This design was run with modified .lib files in place of the original ASAP7 PDK's. Gate delays, capacitances and power were changed (see the excerpt below), so these are not the results of the original ASAP7. The PDK's .lef, .gds and wire RC files are unchanged.

**src/rtl/ram_arbiter_2p.sv**
```systemverilog
// ram_arbiter_2p
// Two-requester arbiter/sequencer in front of a small single-port RAM.
// It runs one access at a time through IDLE -> SERVE -> DONE, registers read
// data per requester and acks the granted requester with a one-cycle pulse.
// Optional build macro: RAM_ARB_FIXED_PRIO_EN selects fixed priority (port 0
// wins every tie). Without it, ties are broken round-robin.
module ram_arbiter_2p #(
    parameter int DATA_W = 4,
    parameter int ADDR_W = 3,
    parameter int DEPTH  = 4
) (
    input  logic              clk_i,
    input  logic              rst_ni,
    input  logic              req0_i,
    input  logic              req1_i,
    input  logic              we0_i,
    input  logic              we1_i,
    input  logic [ADDR_W-1:0] addr0_i,
    input  logic [ADDR_W-1:0] addr1_i,
    input  logic [DATA_W-1:0] wdata0_i,
    input  logic [DATA_W-1:0] wdata1_i,
    output logic              ack0_o,
    output logic              ack1_o,
    output logic              err0_o,
    output logic              err1_o,
    output logic [DATA_W-1:0] rdata0_o,
    output logic [DATA_W-1:0] rdata1_o,
    output logic              mem_wr_o,
    output logic              mem_rd_o,
    output logic [ADDR_W-1:0] mem_add_o,
    output logic [DATA_W-1:0] mem_din_o,
    input  logic [DATA_W-1:0] mem_dout_i
);

    typedef enum logic [1:0] {
        IDLE  = 2'd0,
        SERVE = 2'd1,
        DONE  = 2'd2
    } state_t;

    state_t            state_q;
    state_t            state_d;
    logic              gnt_q;
    logic              we_q;
    logic [ADDR_W-1:0] addr_q;
    logic [DATA_W-1:0] wdata_q;
    logic [DATA_W-1:0] rdata0_q;
    logic [DATA_W-1:0] rdata1_q;
    logic              anyReq;
    logic              gntSel;
    logic              inRange;

    // Addresses at or beyond DEPTH never reach the RAM; they are flagged with err.
    assign inRange = int'(addr_q) < DEPTH;
    assign anyReq  = req0_i | req1_i;

`ifdef RAM_ARB_FIXED_PRIO_EN
    // Fixed priority: port 0 wins whenever it is requesting.
    always_comb begin
        gntSel = ~req0_i;
    end
`else
    logic lastGnt_q;

    // Round-robin: a lone requester wins; on a tie the port not served last wins.
    always_comb begin
        gntSel = ~req0_i;
        if (req0_i && req1_i) begin
            gntSel = ~lastGnt_q;
        end
    end

    // Remember the most recently completed grant; reset favours port 0 on the first tie.
    always_ff @(posedge clk_i or negedge rst_ni) begin
        if (!rst_ni) begin
            lastGnt_q <= 1'b1;
        end else if (state_q == DONE) begin
            lastGnt_q <= gnt_q;
        end
    end
`endif

    // State register for the access sequencer.
    always_ff @(posedge clk_i or negedge rst_ni) begin
        if (!rst_ni) begin
            state_q <= IDLE;
        end else begin
            state_q <= state_d;
        end
    end

    // Next-state logic: every access takes exactly one SERVE and one DONE cycle.
    always_comb begin
        state_d = state_q;
        case (state_q)
            IDLE:    if (anyReq) state_d = SERVE;
            SERVE:   state_d = DONE;
            DONE:    state_d = IDLE;
            default: state_d = IDLE;
        endcase
    end

    // Capture the winning request in IDLE; these registers also drive the RAM
    // address/data lines, so they hold their value between accesses.
    always_ff @(posedge clk_i or negedge rst_ni) begin
        if (!rst_ni) begin
            gnt_q   <= 1'b0;
            we_q    <= 1'b0;
            addr_q  <= '0;
            wdata_q <= '0;
        end else if (state_q == IDLE && anyReq) begin
            gnt_q   <= gntSel;
            we_q    <= gntSel ? we1_i    : we0_i;
            addr_q  <= gntSel ? addr1_i  : addr0_i;
            wdata_q <= gntSel ? wdata1_i : wdata0_i;
        end
    end

    // Read data is captured at the edge closing SERVE and held per requester
    // until that requester's next in-range read completes.
    always_ff @(posedge clk_i or negedge rst_ni) begin
        if (!rst_ni) begin
            rdata0_q <= '0;
            rdata1_q <= '0;
        end else if (state_q == SERVE && !we_q && inRange) begin
            if (gnt_q) begin
                rdata1_q <= mem_dout_i;
            end else begin
                rdata0_q <= mem_dout_i;
            end
        end
    end

    assign mem_wr_o  = (state_q == SERVE) &&  we_q && inRange;
    assign mem_rd_o  = (state_q == SERVE) && !we_q && inRange;
    assign mem_add_o = addr_q;
    assign mem_din_o = wdata_q;

    assign ack0_o   = (state_q == DONE) && !gnt_q;
    assign ack1_o   = (state_q == DONE) &&  gnt_q;
    assign err0_o   = ack0_o && !inRange;
    assign err1_o   = ack1_o && !inRange;
    assign rdata0_o = rdata0_q;
    assign rdata1_o = rdata1_q;

endmodule
```
**config.mk**
```make
export PLATFORM = asap7
export DESIGN_NAME = ram_arbiter_2p
export DESIGN_NICKNAME = d
export VERILOG_FILES = /design/src/rtl/ram_arbiter_2p.sv
export SDC_FILE = /design/constraint.sdc
export NUM_CORES = 1
export LEC_CHECK = 0
export ABC_AREA = 1
export BC_NLDM_LIB_FILES = /design/modified/asap7sc7p5t_AO_RVT_FF_nldm_211120.lib /design/modified/asap7sc7p5t_INVBUF_RVT_FF_nldm_220122.lib /design/modified/asap7sc7p5t_OA_RVT_FF_nldm_211120.lib /design/modified/asap7sc7p5t_SIMPLE_RVT_FF_nldm_211120.lib /design/modified/asap7sc7p5t_SEQ_RVT_FF_nldm_220123.lib
export BUFFER_PORTS_ARGS = -buffer_cell BUFx2_ASAP7_75t_R
export CAP_MARGIN = 20
export CORE_MARGIN = 1.5
export CORE_UTILIZATION = 44
export CORNER = BC
export CTS_BUF_LIST = BUFx8_ASAP7_75t_R BUFx16f_ASAP7_75t_R
export CTS_CLUSTER_DIAMETER = 5
export CTS_CLUSTER_SIZE = 8
export DETAILED_ROUTE_END_ITERATION = 10
export PLACE_DENSITY = 0.71
export SLEW_MARGIN = 20
export SYNTH_ARGS = -nofsm -noshare
export SYNTH_HDL_FRONTEND = slang
export SYNTH_SLANG_ARGS = --single-unit
```
**constraint.sdc**
```tcl
# times in ps, capacitances in fF
create_clock -name clk_i -period 180 [get_ports clk_i]
set_clock_uncertainty 15 [all_clocks]
set_input_delay 9 -clock clk_i [delete_from_list [all_inputs] [get_ports clk_i]]
set_output_delay 9 -clock clk_i [all_outputs]
set_load 2 [all_outputs]
```
**asap7_excerpts/config.mk**
```make
# Some lines of asap7/config.mk
# A value set with ?= is a default, which the design's own settings replace.
export DONT_USE_CELLS          = *x1p*_ASAP7* *xp*_ASAP7*
export DONT_USE_CELLS          += SDF* ICG*
export PLACE_DENSITY ?= 0.60
export MIN_ROUTING_LAYER       ?= M2
export MIN_CLK_ROUTING_LAYER   ?= M4
export MAX_ROUTING_LAYER       ?= M7
```
**asap7_excerpts/tech.lef**
```lef
# Some lines of asap7/lef/asap7_tech_1x_201209.lef
LAYER M1
  TYPE ROUTING ;
  DIRECTION VERTICAL ;
  PITCH 0.036 ;
  WIDTH 0.018 ;
END M1
LAYER M2
  TYPE ROUTING ;
  DIRECTION HORIZONTAL ;
  WIDTH 0.018 ;
  PITCH 0.045 0.036 ;
END M2
LAYER M3
  TYPE ROUTING ;
  DIRECTION VERTICAL ;
  PITCH 0.036 ;
  WIDTH 0.018 ;
END M3
LAYER M4
  TYPE ROUTING ;
  DIRECTION HORIZONTAL ;
  PITCH 0.048 ;
  WIDTH 0.024 ;
END M4
LAYER M5
  TYPE ROUTING ;
  DIRECTION VERTICAL ;
  PITCH 0.048 ;
  WIDTH 0.024 ;
END M5
LAYER M6
  TYPE ROUTING ;
  DIRECTION HORIZONTAL ;
  PITCH 0.064 ;
  WIDTH 0.032 ;
END M6
LAYER M7
  TYPE ROUTING ;
  DIRECTION VERTICAL ;
  PITCH 0.064 ;
  WIDTH 0.032 ;
  TYPE ROUTING ;
  DIRECTION VERTICAL ;
END M7
# Some lines of asap7/lef/asap7sc7p5t_28_R_1x_220121a.lef
SITE asap7sc7p5t
  CLASS CORE ;
  SIZE 0.054 BY 0.270 ;
END asap7sc7p5t
```
**asap7_excerpts/setRC.tcl**
```tcl
# Some lines of asap7/setRC.tcl
# kohm/um and fF/um, for estimates until the routed wires are extracted.
set_layer_rc -layer M2 -resistance 4.62311E-02 -capacitance 1.84542E-01
set_layer_rc -layer M3 -resistance 3.63251E-02 -capacitance 1.53955E-01
set_layer_rc -layer M4 -resistance 2.03083E-02 -capacitance 1.89434E-01
set_layer_rc -layer M5 -resistance 1.93005E-02 -capacitance 1.71593E-01
set_layer_rc -layer M6 -resistance 1.18619E-02 -capacitance 1.76146E-01
set_layer_rc -layer M7 -resistance 1.25311E-02 -capacitance 1.47030E-01
set_wire_rc -signal -resistance 3.23151E-02 -capacitance 1.73323E-01
set_wire_rc -clock -resistance 5.13971E-02 -capacitance 1.44549E-01
```
**asap7_excerpts/modified/cells.lib**
```liberty
/* Modified .lib (not the original ASAP7 values) */
/* Excerpt of the modified library that the flow read. It holds, for a selection of cell families,
   the type with the most instances after synthesis (run 1). It also covers part of the worst setup
   path after layout (run 1). Delay tables are given for some arcs of that path, cut to the rows and
   columns near its slews and loads. The other tables are samples, cut to their first index points.
   Units and nominal conditions, the same in each file, are given once. Everything else is left out.
   */
/* /design/modified/asap7sc7p5t_AO_RVT_FF_nldm_211120.lib (modified) */
library (asap7sc7p5t_AO_RVT_FF_nldm_211120) {
  delay_model : table_lookup;
  capacitive_load_unit (1,ff);
  leakage_power_unit : "1pW";
  time_unit : "1ps";
  voltage_unit : "1V";
  input_threshold_pct_fall : 50;
  input_threshold_pct_rise : 50;
  nom_voltage : 0.77;
  output_threshold_pct_fall : 50;
  output_threshold_pct_rise : 50;
  slew_lower_threshold_pct_fall : 10;
  slew_lower_threshold_pct_rise : 10;
  slew_upper_threshold_pct_fall : 90;
  slew_upper_threshold_pct_rise : 90;
  lu_table_template (delay_template_7x7_x1) {
    variable_1 : input_net_transition;
    variable_2 : total_output_net_capacitance;
  }
  power_lut_template (power_template_7x7_x1) {
    variable_1 : input_transition_time;
    variable_2 : total_output_net_capacitance;
  }
  cell (AOI21x1_ASAP7_75t_R) {
    area : 0.11664;
    leakage_power () {
      value : 80.7926;
    }
    pin (Y) {
      direction : output;
      function : "(!A1 * !B) + (!A2 * !B)";
      timing () {
        related_pin : "A1";
        timing_sense : negative_unate;
        timing_type : combinational;
        cell_rise (delay_template_7x7_x1) {
          index_1 ("5, 10, 20");
          index_2 ("0.36, 0.72, 1.44");
          values ( \
            "4.05834, 4.76297, 6.10555", \
            "4.69768, 5.48102, 6.84685", \
            "5.5724, 6.47438, 8.08472" \
          );
        }
      }
      internal_power () {
        related_pin : "B";
        when : "(!A1 * !A2)";
        rise_power (power_template_7x7_x1) {
          index_1 ("5, 10, 20");
          index_2 ("0.36, 0.72, 1.44");
          values ( \
            "0.604128, 0.613023, 0.622267", \
            "0.593961, 0.598896, 0.607601", \
            "0.601857, 0.603622, 0.60679" \
          );
        }
      }
    }
    pin (A1) {
      direction : input;
      capacitance : 1.27698;
      rise_capacitance : 1.25998;
      fall_capacitance : 1.27698;
    }
    pin (A2) {
      direction : input;
      capacitance : 1.12246;
      rise_capacitance : 1.12151;
      fall_capacitance : 1.12246;
    }
    pin (B) {
      direction : input;
      capacitance : 1.27887;
      rise_capacitance : 1.27887;
      fall_capacitance : 1.2763;
    }
  }
}
/* /design/modified/asap7sc7p5t_INVBUF_RVT_FF_nldm_220122.lib (modified) */
library (asap7sc7p5t_INVBUF_RVT_FF_nldm_211120) {
  lu_table_template (delay_template_7x7_x1) {
    variable_1 : input_net_transition;
    variable_2 : total_output_net_capacitance;
  }
  cell (BUFx2_ASAP7_75t_R) {
    area : 0.0729;
    leakage_power () {
      value : 65.2339;
    }
    pin (Y) {
      direction : output;
      function : "A";
      timing () {
        related_pin : "A";
        timing_sense : positive_unate;
        timing_type : combinational;
        cell_fall (delay_template_7x7_x1) {
          index_1 ("10, 20, 40");
          index_2 ("1.44, 2.88, 5.76");
          values ( \
            "8.71914, 10.0022, 12.1982", \
            "10.532, 11.8201, 14.0176", \
            "13.2896, 14.6527, 16.9252" \
          );
        }
      }
    }
    pin (A) {
      direction : input;
      capacitance : 0.577042;
      rise_capacitance : 0.577042;
      fall_capacitance : 0.576706;
    }
  }
  cell (INVx1_ASAP7_75t_R) {
    area : 0.04374;
    leakage_power () {
      value : 29.3546;
    }
    pin (Y) {
      direction : output;
      function : "!A";
      timing () {
        related_pin : "A";
        timing_sense : negative_unate;
        timing_type : combinational;
        cell_rise (delay_template_7x7_x1) {
          index_1 ("10, 20, 40");
          index_2 ("1.44, 2.88");
          values ( \
            "5.52662, 7.93057", \
            "7.2794, 10.1268", \
            "9.69331, 13.5076" \
          );
        }
      }
    }
    pin (A) {
      direction : input;
      capacitance : 0.64953;
      rise_capacitance : 0.649494;
      fall_capacitance : 0.64953;
    }
  }
  cell (INVx2_ASAP7_75t_R) {
    area : 0.05832;
    pin (Y) {
      direction : output;
      function : "!A";
      timing () {
        related_pin : "A";
        timing_sense : negative_unate;
        timing_type : combinational;
        cell_rise (delay_template_7x7_x1) {
          index_1 ("10, 20, 40");
          index_2 ("1.44, 2.88");
          values ( \
            "3.95479, 5.37344", \
            "5.20314, 7.09563", \
            "6.91614, 9.41919" \
          );
        }
      }
    }
    pin (A) {
      direction : input;
      capacitance : 1.25443;
      rise_capacitance : 1.25352;
      fall_capacitance : 1.25443;
    }
  }
}
/* /design/modified/asap7sc7p5t_SIMPLE_RVT_FF_nldm_211120.lib (modified) */
library (asap7sc7p5t_SIMPLE_RVT_FF_nldm_250407) {
  lu_table_template (delay_template_7x7) {
    variable_1 : input_net_transition;
    variable_2 : total_output_net_capacitance;
  }
  power_lut_template (power_template_7x7) {
    variable_1 : input_transition_time;
    variable_2 : total_output_net_capacitance;
  }
  cell (AND3x1_ASAP7_75t_R) {
    area : 0.08748;
    cell_leakage_power : 43.848;
    leakage_power () {
      value : 43.848;
    }
    pin (Y) {
      direction : output;
      function : "(A * B * C)";
      timing () {
        related_pin : "A";
        timing_sense : positive_unate;
        timing_type : combinational;
        cell_rise (delay_template_7x7) {
          index_1 ("5, 10, 20");
          index_2 ("0.72, 1.44");
          values ( \
            "15.7137, 18.2676", \
            "16.9664, 19.5061", \
            "19.4497, 22.0027" \
          );
        }
      }
    }
    pin (A) {
      direction : input;
      capacitance : 0.646789;
      rise_capacitance : 0.645898;
      fall_capacitance : 0.646789;
    }
    pin (B) {
      direction : input;
      capacitance : 0.606323;
      rise_capacitance : 0.606323;
      fall_capacitance : 0.595263;
    }
    pin (C) {
      direction : input;
      capacitance : 0.638963;
      rise_capacitance : 0.638963;
      fall_capacitance : 0.627143;
    }
  }
  cell (NAND2x1_ASAP7_75t_R) {
    area : 0.08748;
    cell_leakage_power : 78.1344;
    leakage_power () {
      value : 78.1344;
    }
    pin (Y) {
      direction : output;
      function : "(!A) + (!B)";
      timing () {
        related_pin : "A";
        timing_sense : negative_unate;
        timing_type : combinational;
        cell_rise (delay_template_7x7) {
          index_1 ("5, 10, 20");
          index_2 ("0.72, 1.44, 2.88");
          values ( \
            "7.057, 8.87905, 12.4209", \
            "8.54852, 10.3815, 13.9474", \
            "11.1878, 13.3687, 17.0752" \
          );
        }
      }
    }
    pin (A) {
      direction : input;
      capacitance : 1.02503;
      rise_capacitance : 1.02503;
      fall_capacitance : 0.993044;
    }
    pin (B) {
      direction : input;
      capacitance : 1.02652;
      rise_capacitance : 1.02499;
      fall_capacitance : 1.02652;
    }
  }
  cell (NOR2x1_ASAP7_75t_R) {
    area : 0.08748;
    cell_leakage_power : 51.3776;
    leakage_power () {
      value : 51.3776;
    }
    pin (Y) {
      direction : output;
      function : "(!A * !B)";
      internal_power () {
        related_pin : "B";
        rise_power (power_template_7x7) {
          index_1 ("5, 10, 20");
          index_2 ("0.72, 1.44");
          values ( \
            "1.07814, 1.10305", \
            "1.05044, 1.0711", \
            "1.04554, 1.05602" \
          );
        }
      }
    }
    pin (A) {
      direction : input;
      capacitance : 1.14391;
      rise_capacitance : 1.10539;
      fall_capacitance : 1.14391;
    }
    pin (B) {
      direction : input;
      capacitance : 1.1594;
      rise_capacitance : 1.1594;
      fall_capacitance : 1.15734;
    }
  }
  cell (NOR2x2_ASAP7_75t_R) {
    area : 0.1458;
    pin (Y) {
      direction : output;
      function : "(!A * !B)";
      timing () {
        related_pin : "A";
        timing_sense : negative_unate;
        timing_type : combinational;
        cell_fall (delay_template_7x7) {
          index_1 ("10, 20, 40");
          index_2 ("2.88, 5.76, 11.52");
          values ( \
            "6.56928, 8.79814, 13.1546", \
            "8.3328, 10.8083, 15.1971", \
            "10.7574, 13.9694, 19.194" \
          );
        }
      }
      timing () {
        related_pin : "B";
        timing_sense : negative_unate;
        timing_type : combinational;
        cell_fall (delay_template_7x7) {
          index_1 ("5, 10, 20");
          index_2 ("1.44, 2.88, 5.76, 11.52");
          values ( \
            "3.7556, 4.93313, 7.16326, 11.506", \
            "4.61252, 5.87951, 8.13555, 12.5088", \
            "5.71839, 7.39392, 10.078, 14.5146" \
          );
        }
      }
    }
    pin (A) {
      direction : input;
      capacitance : 2.21373;
      rise_capacitance : 2.14072;
      fall_capacitance : 2.21373;
    }
    pin (B) {
      direction : input;
      capacitance : 2.33791;
      rise_capacitance : 2.33791;
      fall_capacitance : 2.33348;
    }
  }
  cell (TIEHIx1_ASAP7_75t_R) {
    area : 0.04374;
    cell_leakage_power : 0.856198;
    leakage_power () {
      value : 0.856198;
    }
    pin (H) {
      direction : output;
      function : "1";
    }
  }
}
/* /design/modified/asap7sc7p5t_SEQ_RVT_FF_nldm_220123.lib (modified) */
library (asap7sc7p5t_SEQ_RVT_FF_nldm_220123) {
  lu_table_template (delay_template_7x7) {
    variable_1 : input_net_transition;
    variable_2 : total_output_net_capacitance;
  }
  power_lut_template (passive_power_template_7x1) {
    variable_1 : input_transition_time;
  }
  cell (DFFASRHQNx1_ASAP7_75t_R) {
    area : 0.37908;
    leakage_power () {
      value : 245.966;
    }
    pin (QN) {
      direction : output;
      function : "IQN";
      timing () {
        related_pin : "CLK";
        timing_sense : non_unate;
        timing_type : rising_edge;
        cell_fall (delay_template_7x7) {
          index_1 ("5, 10, 20");
          index_2 ("2.88, 5.76");
          values ( \
            "38.3404, 46.2397", \
            "39.6015, 47.4984", \
            "41.9013, 49.7986" \
          );
        }
      }
    }
    pin (CLK) {
      direction : input;
      capacitance : 0.432711;
      rise_capacitance : 0.432711;
      fall_capacitance : 0.432544;
      internal_power () {
        when : "(!D * !RESETN * !SETN * !QN)";
        rise_power (passive_power_template_7x1) {
          index_1 ("5, 10");
          values ( \
            "0.39471, 0.388999" \
          );
        }
      }
    }
    pin (D) {
      direction : input;
      capacitance : 0.536149;
      rise_capacitance : 0.536149;
      fall_capacitance : 0.533639;
    }
    pin (RESETN) {
      direction : input;
      capacitance : 0.690502;
      rise_capacitance : 0.690502;
      fall_capacitance : 0.688261;
    }
    pin (SETN) {
      direction : input;
      capacitance : 1.00144;
      rise_capacitance : 0.999415;
      fall_capacitance : 1.00144;
    }
    ff (IQN,IQNN) {
      clear : "!SETN";
      clocked_on : "CLK";
      next_state : "!D";
      preset : "!RESETN";
    }
  }
}
```
Results with the modified .lib:
**Yosys cells after proc, flatten, opt, wreduce, memory -nomap -nowiden**

Cells that the tools add are included.

- Flip-flop bits (word level): 20
- Input port bits: 24
- Output and inout port bits: 21
- Word-level logic and storage cells: 38

- Magnitude comparators: 1
- Equality and inequality tests: 3
- Mux-type cells: 6
- Bitwise gates (word level): 4
- Reduce and logical (&&, ||, !) cells: 16

Operators with widths:

| cell | number |
|---|---|
| logical AND 1 bit | 10 |
| two-way mux 4 bit | 1 |
| one-hot mux 2 bit (2 select lines) | 1 |
| AND reduction 2 bit | 2 |
| zero test 1 bit | 3 |
| < comparator 3 bit (second input constant) | 1 |
| two-way mux 3 bit | 1 |
| NOT 1 bit | 3 |
| equality test 2 x 1 -> 1 bit (second input constant) | 1 |
| equality test 2 bit (second input constant) | 1 |
| zero test 2 bit | 1 |
| two-way mux 1 bit | 2 |
| two-way mux 2 bit | 1 |
| != test 2 bit (second input constant) | 1 |
| OR 1 bit | 1 |

**Depth between registers and ports, before layout**

Gate-level depths: netlist (run 1).

- Word-level depth: 4
- Gate-level depth with buffers: 6
- Depth with buffers taken out: 6

**Least setup slack after synthesis (run 1)**

OpenSTA, ideal clock, no wires.

- Path type: reg-to-reg
- Start point: register state_q[1]
- End point: register rdata0_q[0], in the netlist rdata0_o[0]
- Setup time: 11.9 ps
- Data arrival time: 87.0 ps
- Data required time: 153.1 ps
- Setup slack: 66.1 ps
- Cell stages (with the launch flop): 6
- Buffers on the path: 0
- Clock period less this slack: 113.9 ps
- Cell sequence: DFFASRHQNx1 > INVx2 > NOR2x2 > NAND2x2 > NOR3x1 > NOR2x1

- Cells in the longest elaborated chain, start to end: 4

Ends and longest elaborated chain:

| item | RTL line | RTL |
|---|---|---|
| start: declaration | 41 | `state_t state_q;` |
| start signal: assignment | 88 | `state_q <= state_d;` |
| equality test 2 x 1 -> 1 bit | 125 | `end else if (state_q == SERVE && !we_q && inRange) begin` |
| logical AND 1 bit (2 in a row) | 125 |  |
| AND reduction 2 bit (no line) | -- |  |
| end signal: assignment | 129 | `rdata0_q <= mem_dout_i;` |
| end: declaration | 47 | `logic [DATA_W-1:0] rdata0_q;` |

Every way passes these cells.
A chain may end at the register's enable or synchronous reset.

**Worst setup path in the final report (run 1)**

- Start point: register state_q[1]
- End point: output port mem_rd_o

- Cells in the longest elaborated chain, start to end: 3

Ends and longest elaborated chain:

| item | RTL line | RTL |
|---|---|---|
| equality test 2 x 1 -> 1 bit | 135 | `assign mem_rd_o = (state_q == SERVE) && !we_q && inRange;` |
| logical AND 1 bit (2 in a row) | 135 |  |
| end: declaration | 29 | `output logic mem_rd_o,` |

Every way passes these cells.

**Cells and area after synthesis (run 1), for the excerpt's cell types**

Instances and area:

| cell type | number | area of all instances (µm²) |
|---|---|---|
| NOR2x1 | 37 | 3.237 |
| INVx1 | 28 | 1.225 |
| DFFASRHQNx1 | 20 | 7.582 |
| AOI21x1 | 19 | 2.216 |
| NAND2x1 | 9 | 0.787 |
| NOR2x2 | 4 | 0.583 |
| INVx2 | 4 | 0.233 |
| AND3x1 | 3 | 0.262 |
| BUFx2 | 2 | 0.146 |
| TIEHIx1 | 1 | 0.044 |
| types not in the excerpt (4) | 11 | 1.662 |
| all cells | 138 | 17.977 |

**Slew, load and delay along the final worst setup path (run 1)**

With extracted wires. A load is pins plus wire; the timer also models wire resistance, so a delay can differ from the table's value at that load.

- Path type: reg-to-output
- Launch clock arrival: 18.8 ps

Arc by arc:

| cell type | pins | edge in and out | input wire delay (ps) | slew at the input (ps) | fanout | load (fF) | arc delay (ps) | output arrival (ps) |
|---|---|---|---|---|---|---|---|---|
| DFFASRHQNx1 | CLK -> QN | rise -> fall | 0.0 | 6.1 | 3 | 3.69 | 40.6 | 59.5 |
| INVx2 | A -> Y | fall -> rise | 0.4 | 26.3 | 1 | 2.39 | 7.0 | 66.9 |
| NOR2x2 | B -> Y | rise -> fall | 0.2 | 8.8 | 4 | 4.29 | 6.6 | 73.7 |
| INVx1 | A -> Y | fall -> rise | 0.4 | 12.7 | 1 | 2.26 | 7.3 | 81.4 |
| NOR2x2 | A -> Y | rise -> fall | 0.2 | 10.6 | 9 | 11.09 | 12.2 | 93.8 |
| BUFx2 | A -> Y | fall -> fall | 1.8 | 22.6 | 1 | 2.18 | 11.5 | 107.0 |

- Data arrival time: 107.2 ps
- Data required time: 156.0 ps
- Setup slack: 48.8 ps

Results with the modified .lib:
==> flow_summary.yaml, run 1 <==
cells_and_area:
  insertedDiodeCount: 0
  drive_above_1_share_pct: 45.86
  final_area_sq_um: 28.49
  area_growth_pct: 58.48
  nets: 292
  num-fill-cells: 225
timing:
  worst_pin_slew_ps: 42.73
  fin_tns_setup_ps: 0
  period_needed_ps: 131.2
  slew_headroom_pct: 86.65
  grt_setup_unrepaired: "no"
  hold_viol_final: 0
  setup_slack_ps: 48.80
  min_period_over_period_pct: 72.89
  holdWs_ps: 0.4803
  drv_slew: 0
  setup_violations: 0
  fmax_ghz: 7.622
min_path:
  hold_class: "primary input to async pin"
floorplanning:
  die-area_sq_um: 88.19
  pin_count: 45
  rows: 23
  start_util_pct: 45.43
  die_w_microns: 9.391
  die_y_microns: 9.391
  core-area_sq_um: 39.57
detailed_routing:
  first_pass_iters: 2
  drt_iter0_drc: 4
  viasPerCell: 5.026
  drc: 0
  wl_per_cell_microns: 1.314
  routed_wl_microns: 410
  via_count: 1568
  final_antenna_net_count: 0
clock_network:
  cts.sinks: 20
  post_cts_resized: 0
  root_buffer: "BUFx8"
  cts_buffers: 3
  cts-htree-levels: 1
  clk_latency_ps: 19
  cts.path.max_buffers: 2
  cts_tree: "built"
  clk_pin_slew_ps: 6
critical_path:
  crit-reg2reg-launch: "state_q[1]"
  path_max_fanout: 9
  max_stage_delay_ps: 41
  crit_chain: "INVx2, NOR2x2, INVx1, NOR2x2, BUFx2"
  start_kind: "flop"
  crit_type: "flop to primary output"
  critPathCaptureType: "primary output"
  worstPathRequired_ps: 156
  crit_arrival_ps: 107
  crit_top_cell: "NOR2x2"
  slowest_stage: "DFFASRHQNx1"
  reg2reg_depth: 6
  r2r_slack_ps: 53
  timing.rr.end: "rdata1_o[3]"
pwr:
  irDropWorstVdd_v: 0.01562
  total_power_mw: 1.491
  p_leak_nw: 12.93
  powerDensity_nw_per_um2: 52350
place:
  portBuffers: 44
  dpl-instance-area_sq_um: 23.44
  gp_congestion: 0.4867
  dp_slack_ps: 60.17
  dp_hpwl_microns: 295
synthesis:
  yosysTopAreaCell: "DFFASRHQNx1"
  ys_top_cells_by_area: "DFFASRHQNx1, NOR2x1, AOI21x1"
  yosysMostFrequentCell: "NOR2x1"
  yosys-top-cells-count: "NOR2x1, INVx1, DFFASRHQNx1, AOI21x1, NAND2x1"
  synthesis.area_sq_um: 17.98
  synthCells: 138
  synthFlopType: "DFFASRHQNx1"
  ys_types: 14
  yosysSeqAreaShare_pct: 42.17
  synth_seq_cells: 20
  ys_async_sr_fraction_pct: 100.0
  syn_avg_cell_area_sq_um: 0.1303
  post-synth-top-area-fraction_pct: 42.17
  ys_warn_count: 1
global_route:
  track_usage_pct: 6.124
  grt_max_degree: 21
  first_global_vias: 1573
  grt_pass1_wl_microns: 700
  grt_overflow: 0
flow_run:
  max_cap_viol_count: 0
status:
  run_status: "completed"
## repair_timing
action,CTS,global route
setup endpoints to repair,0,0
hold buffers,62,0
setup buffers,0,0
endpoints found under the hold margin,38,0
## through the flow
| stage | std cells | util [%] |
|---|---|---|
| 5_1_grt | 312 | 72.00 |
| 4_1_cts | 312 | 72.00 |
| 6_report | 312 | 72.00 |
| 2_1_floorplan | 157 | - |
| 3_3_place_gp | 246 | 58.73 |
| 3_5_place_dp | 247 | 59.25 |
## worst max path at each step
stage	slack [ps]	endpoint	startpoint	depth (start not counted)
floorplan	66	rdata0_o[0]	state_q[1]	5
global placement	53	mem_add_o[0]	lastGnt_q	3
detailed placement	60	rdata0_o[1]	state_q[1]	5
CTS	49	mem_rd_o	state_q[1]	5
global route	46	mem_rd_o	state_q[1]	5
finish	49	mem_rd_o	state_q[1]	5
## report_power, final
part | leakage, nW | switching (mW) | internal (mW)
clock network | 0.342 | 0.0468 | 0.148
logic | 9.47 | 0.390 | 0.512
registers | 3.12 | 0.0378 | 0.357
## cell families after synthesis
family / synth area share, %
and+or+nand+nor: 35.04
buffers and inverters: 10.22
DFF: 42.17
AOI/OAI and AO/OA: 12.33
other: 0.2433
## per-layer routing
layer  GRT usage, %  vias to the layer above  wire length [microns]
M1                -                      643                      -
M2            11.38                      825                    143
M3            12.98                       83                    203
M4            3.330                       17                     49
M5            2.110                        0                     14
M6                0                        0                      0
M7                0                        -                      0
## sequential cells by signal, indices dropped and copies added, names as in the netlist
register,cells
gnt_q,1
lastGnt_q,1
mem_add_o,3
mem_din_o,4
rdata0_o,4
rdata1_o,4
state_q,2
we_q,1
## cells in the final DEF (no fill, tap or decap), types with 3 or more instances in the layout
| cell type | n |
|---|---|
| AND3x1 | 3 |
| AOI21x1 | 19 |
| BUFx2 | 106 |
| BUFx3 | 3 |
| BUFx8 | 3 |
| DFFASRHQNx1 | 20 |
| INVx1 | 28 |
| INVx2 | 4 |
| NAND2x1 | 9 |
| NOR2x1 | 37 |
| NOR2x2 | 4 |
| NOR3x1 | 8 |
| TIEHIx1 | 20 |
## cell type report
cell class | instances | area [sq um] | share of cell area, %
clock buffers | 3 | 0.5249 | 1.842
inverters | 32 | 1.458 | 5.118
multi-input cells | 81 | 8.515 | 29.89
flip-flops and latches | 20 | 7.582 | 26.61
well taps | 46 | 1.341 | 4.708
tie cells | 20 | 0.8748 | 3.071
repair buffers | 110 | 8.194 | 28.76
## critical path: cells and delay by family (launching register included)
family | cells | cell delay, ps
flops | 1 | 41
buf+inv | 3 | 26
simple gates | 2 | 19
No activity file was read; power rests on OpenSTA's default activity.
==> run 2: changes to the inputs <==
Settings changed: PLACE_DENSITY 0.71 to 0.74.
Clock period 180 ps to 109 ps, I/O delays scaled along.
Results with the modified .lib:
==> run 2 against run 1 <==
Compared with the run above: highest routed layer unchanged; flip-flop and latch count unchanged; register-to-register slack got worse by 62 ps; count of clock-buffer cells in the layout unchanged; the run now ends with setup timing unresolved; combinational power increased by 100%; largest power group unchanged; routed wire length increased by 22%; die area unchanged; core utilization increased by 12 points; critical path type unchanged; non-clock buffer count increased by 36; critical path depth decreased by 1; sequential share of layout area decreased by 3.8 points; hold slack improved by 1.4 ps; global-route usage increased by 1.2 points.
==> flow_summary.yaml, run 2 (synthesis results as in run 1) <==
status:
  run_status: "finished with violations"
  failed_checks: "setup timing"
floorplanning:
  rows: 23
  core-area_sq_um: 39.57
  die_y_microns: 9.391
  die-area_sq_um: 88.19
  die_w_microns: 9.391
  pin_count: 45
  start_util_pct: 45.43
detailed_routing:
  drt_iter0_drc: 9
  final_antenna_net_count: 0
  viasPerCell: 5.014
  via_count: 1745
  routed_wl_microns: 499
  first_pass_iters: 2
  wl_per_cell_microns: 1.434
  drc: 0
cells_and_area:
  finalNonFillerCells: 348
  insertedDiodeCount: 0
  drive_above_1_share_pct: 60.60
  most-common-layout-cells: "BUFx2, NOR2x1, INVx1, BUFx3"
  nets: 328
  final_common_cell: "BUFx2"
  num-fill-cells: 169
  area_growth_pct: 85.08
  final_core_util_pct: 84.08
  final_area_sq_um: 33.27
timing:
  grt_setup_unrepaired: "yes"
  min_period_over_period_pct: 110.8
  slew_headroom_pct: 87.39
  drv_slew: 0
  hold_viol_final: 0
  holdWs_ps: 1.912
  setup_violations: 24
  fin_tns_setup_ps: -160.4
  period_needed_ps: 120.8
  worst_pin_slew_ps: 40.35
  fmax_ghz: 8.278
  setup_slack_ps: -11.80
clock_network:
  root_buffer: "BUFx8"
  cts-htree-levels: 1
  clk_pin_slew_ps: 7
  cts.path.max_buffers: 2
  clk_latency_ps: 19
  cts.sinks: 20
  cts_buffers: 3
  cts_tree: "built"
critical_path:
  crit_cells: 4
  max_stage_delay_ps: 39
  worstPathRequired_ps: 89
  critPathCaptureType: "primary output"
  crit_family: "flip-flops"
  crit_type: "flop to primary output"
  start_kind: "flop"
  slowest_stage: "DFFASRHQNx1"
  crit_top_cell: "BUFx3"
  crit_arrival_ps: 100
  crit_chain: "BUFx3, NOR2x2, AND3x1, BUFx3"
  path_buf_inv: 2
  path_max_fanout: 3
  reg2reg_depth: 6
place:
  dp_cells: 255
  dpl-instance-area_sq_um: 24.57
  gp_congestion: 0.4960
  dp_slack_ps: -2.020
  dp_hpwl_microns: 286.2
  portBuffers: 44
pwr:
  irDropWorstVdd_v: 0.02857
  p_leak_nw: 16.12
  total_power_mw: 2.783
  powerDensity_nw_per_um2: 83630
global_route:
  grt_overflow: 0
  grt_max_degree: 21
  track_usage_pct: 7.282
  first_global_vias: 1817
  grt_pass1_wl_microns: 826
min_path:
  whs_path_depth: 6
  hold_class: "primary input to flop"
flow_run:
  max_cap_viol_count: 0
-- run 2: cell types whose count changed in the layout (fill, tap and decap cells not counted), moves of 7 or more --
cell	change
NAND2x2	+7
NAND2x1	-7
BUFx3	+19
NOR2x2	+11
NOR2x1	-11
BUFx2	+13
-- run 2: timing repair --
action                     CTS  global route
gates resized for setup     30             2
hold buffers                80             1
cloned                       1             0
setup endpoints to repair   21            24
hold endpoints to repair    38             1
pin swaps                   18             6
setup buffers                8             2
-- run 2: area by class of cell --
| class | instances | area (sq um) | share of cell area (%) |
|---|---|---|---|
| clock buffer | 3 | 0.5249 | 1.578 |
| inverter | 32 | 1.560 | 4.689 |
| multi-input combinational | 81 | 10.09 | 30.32 |
| sequential | 20 | 7.582 | 22.79 |
| tap | 46 | 1.341 | 4.032 |
| tie | 20 | 0.8748 | 2.629 |
| timing repair buffer | 146 | 11.30 | 33.96 |
-- run 2: worst register-to-register path, delay by kind of cell, from the launching register on --
kind | cells | stage delay [ps]
simple gates | 3 | 27
buf+inv | 2 | 21
compound gates | 1 | 5
flops | 1 | 39
-- run 2: final timing paths --
| path | from | end | slack, ps |
|---|---|---|---|
| max in group asynchronous | rst_ni | lastGnt_q | 56 |
| min | we0_i | we_q | 2 |
| max reg2reg | state_q[1] | mem_din_o[0] | -9 |
| min reg2reg | lastGnt_q | lastGnt_q | 19 |
| min in group asynchronous | rst_ni | rdata0_o[2] | 2 |
| max | state_q[1] | err0_o | -12 |
-- run 2: per-layer routing --
layer,wire (microns),track usage (%),vias up
M7,0,0,-
M6,0,0,0
M5,12,1.487,0
M4,47,3.053,15
M3,270,16.60,88
M2,168,13.87,931
M1,-,-,711
-- run 2: power breakdown --
group          internal, mW  leakage [nW]  switching, mW
clock                 0.245         0.342         0.0788
sequential            0.589          3.12         0.0562
combinational          1.04          12.7          0.770
total                  1.88          16.1          0.905
==> run 3: changes to the inputs <==
Settings changed: CORE_UTILIZATION 44 to 35, CTS_CLUSTER_SIZE 8 to 30, PLACE_DENSITY 0.74 to not set, SKIP_CTS_REPAIR_TIMING set to 1.
Results with the modified .lib:
==> run 3 against run 2 <==
Compared with the run above: the flow finishes with violations (hold timing, setup timing); sequential power barely moved; hold slack got worse by 3.1 ps; sequential share of layout area barely moved; core utilization fell by 18 points; routed wire length fell by 3.2%; non-clock buffer count fell by 4; via count fell by 2.6%; first-iteration DRC count rose to 3.4 times the previous value; critical endpoint is now mem_wr_o.
==> flow_summary.yaml, run 3 (synthesis results as in run 1) <==
critical_path:
  crit_type: "flop to primary output"
  slowest_stage: "DFFASRHQNx1"
  crit_arrival_ps: 104
  crit_chain: "BUFx3, INVx2, NOR2x2, BUFx3, AND3x1, BUFx3"
  path_max_fanout: 3
  crit_top_cell: "BUFx3"
  critPathCaptureType: "primary output"
  start_kind: "flop"
  max_stage_delay_ps: 34
  worstPathRequired_ps: 89
place:
  dp_cells: 261
  gp_congestion: 0.5055
  dp_slack_ps: -3.038
  dp_hpwl_microns: 311.4
  dpl-instance-area_sq_um: 24.86
  portBuffers: 44
cells_and_area:
  final_common_cell: "BUFx2"
  drive_above_1_share_pct: 57.53
  area_growth_pct: 84.84
  finalNonFillerCells: 351
  final_area_sq_um: 33.23
  nets: 324
  most-common-layout-cells: "BUFx2, NOR2x1, INVx1, DFFASRHQNx1, TIEHIx1"
  insertedDiodeCount: 0
timing:
  min_period_over_period_pct: 113.8
  drv_slew: 0
  holdWs_ps: -1.232
  hold_viol_final: 4
  fmax_ghz: 8.063
  period_needed_ps: 124.0
  setup_slack_ps: -15.03
  slew_headroom_pct: 88.05
  grt_setup_unrepaired: "yes"
  setup_violations: 14
  worst_pin_slew_ps: 38.25
global_route:
  first_global_vias: 1300
  grt_pass1_wl_microns: 616
  track_usage_pct: 4.729
  grt_overflow: 0
  grt_max_degree: 21
detailed_routing:
  m3_wirelength_microns: 263
  drt_iter0_drc: 31
  m2Wirelength_microns: 160
  wl_m4_microns: 46
  wl_per_cell_microns: 1.376
  first_pass_iters: 4
  routed_wl_microns: 483
  final_antenna_net_count: 0
  drc: 0
  viasPerCell: 4.840
  via_count: 1699
pwr:
  irDropWorstVdd_v: 0.02014
  powerDensity_nw_per_um2: 85110
  total_power_mw: 2.828
  p_leak_nw: 15.77
clock_network:
  cts.sinks: 20
  root_buffer: "BUFx8"
  cts-htree-levels: 1
  cts.path.max_buffers: 2
  cts_tree: "built"
  clk_latency_ps: 20
  clk_pin_slew_ps: 9
  cts_buffers: 3
floorplanning:
  pin_count: 45
  rows: 26
  die_y_microns: 10.17
  die_w_microns: 10.17
  start_util_pct: 35.93
  core-area_sq_um: 50.04
  die-area_sq_um: 103.3
flow_run:
  max_cap_viol_count: 0
status:
  failed_checks: "hold timing, setup timing"
  run_status: "finished with violations"
min_path:
  hold_class: "primary input to flop"
[run 3: cell types whose count changed in the layout (fill, tap and decap cells not counted), sizes merged]
cell,delta
BUF,-3
[run 3: through the flow]
stage / util, % / setup TNS (ps)
after floorplan: - / -52.10
after global placement: 49.68 / -5.790
after detailed placement: 49.68 / -21.09
after CTS: 51.08 / -98.18
after global routing: 66.40 / -154.2
final: 66.40 / -117.3
[run 3: layer usage]
metal	GRT usage, %	part of all wire, %	vias up
M4	2.644	9.5	21
M7	0	0	-
M1	-	-	702
M3	8.968	54	75
M2	9.960	33	901
M5	1.620	2.5	0
M6	0	0	0
[run 3: power by group]
part	switching [mW]	internal, mW	leakage [nW]
combinational	0.739	1.03	12.2
sequential	0.0543	0.588	3.12
clock	0.0883	0.325	0.457
[run 3: layout make-up]
type                       count  area [sq um]
tie                           20        0.8748
inverter                      32         1.502
timing repair buffer         142         11.10
clock buffer                   4        0.6998
fill                         260         16.81
multi-input combinational     81         9.958
sequential                    20         7.582
tap                           52         1.516
[run 3: worst max-delay path, delay by kind of cell (launching register included)]
kind / cells / cell delay (ps)
buffers and inverters: 4 / 28
DFF: 1 / 34
and+or+nand+nor: 2 / 21
[run 3: final timing paths]
kind / from / endpoint / slack, ps / cells after the start
max in group asynchronous: rst_ni / lastGnt_q / 56 / 6
max: state_q[1] / mem_wr_o / -15 / 6
min in group asynchronous: rst_ni / rdata1_o[2] / 3 / 6
min reg2reg: rdata1_o[1] / rdata1_o[1] / 19 / 3
max reg2reg: state_q[1] / rdata1_o[2] / -9 / 8
min: addr1_i[1] / mem_add_o[1] / -1 / 7
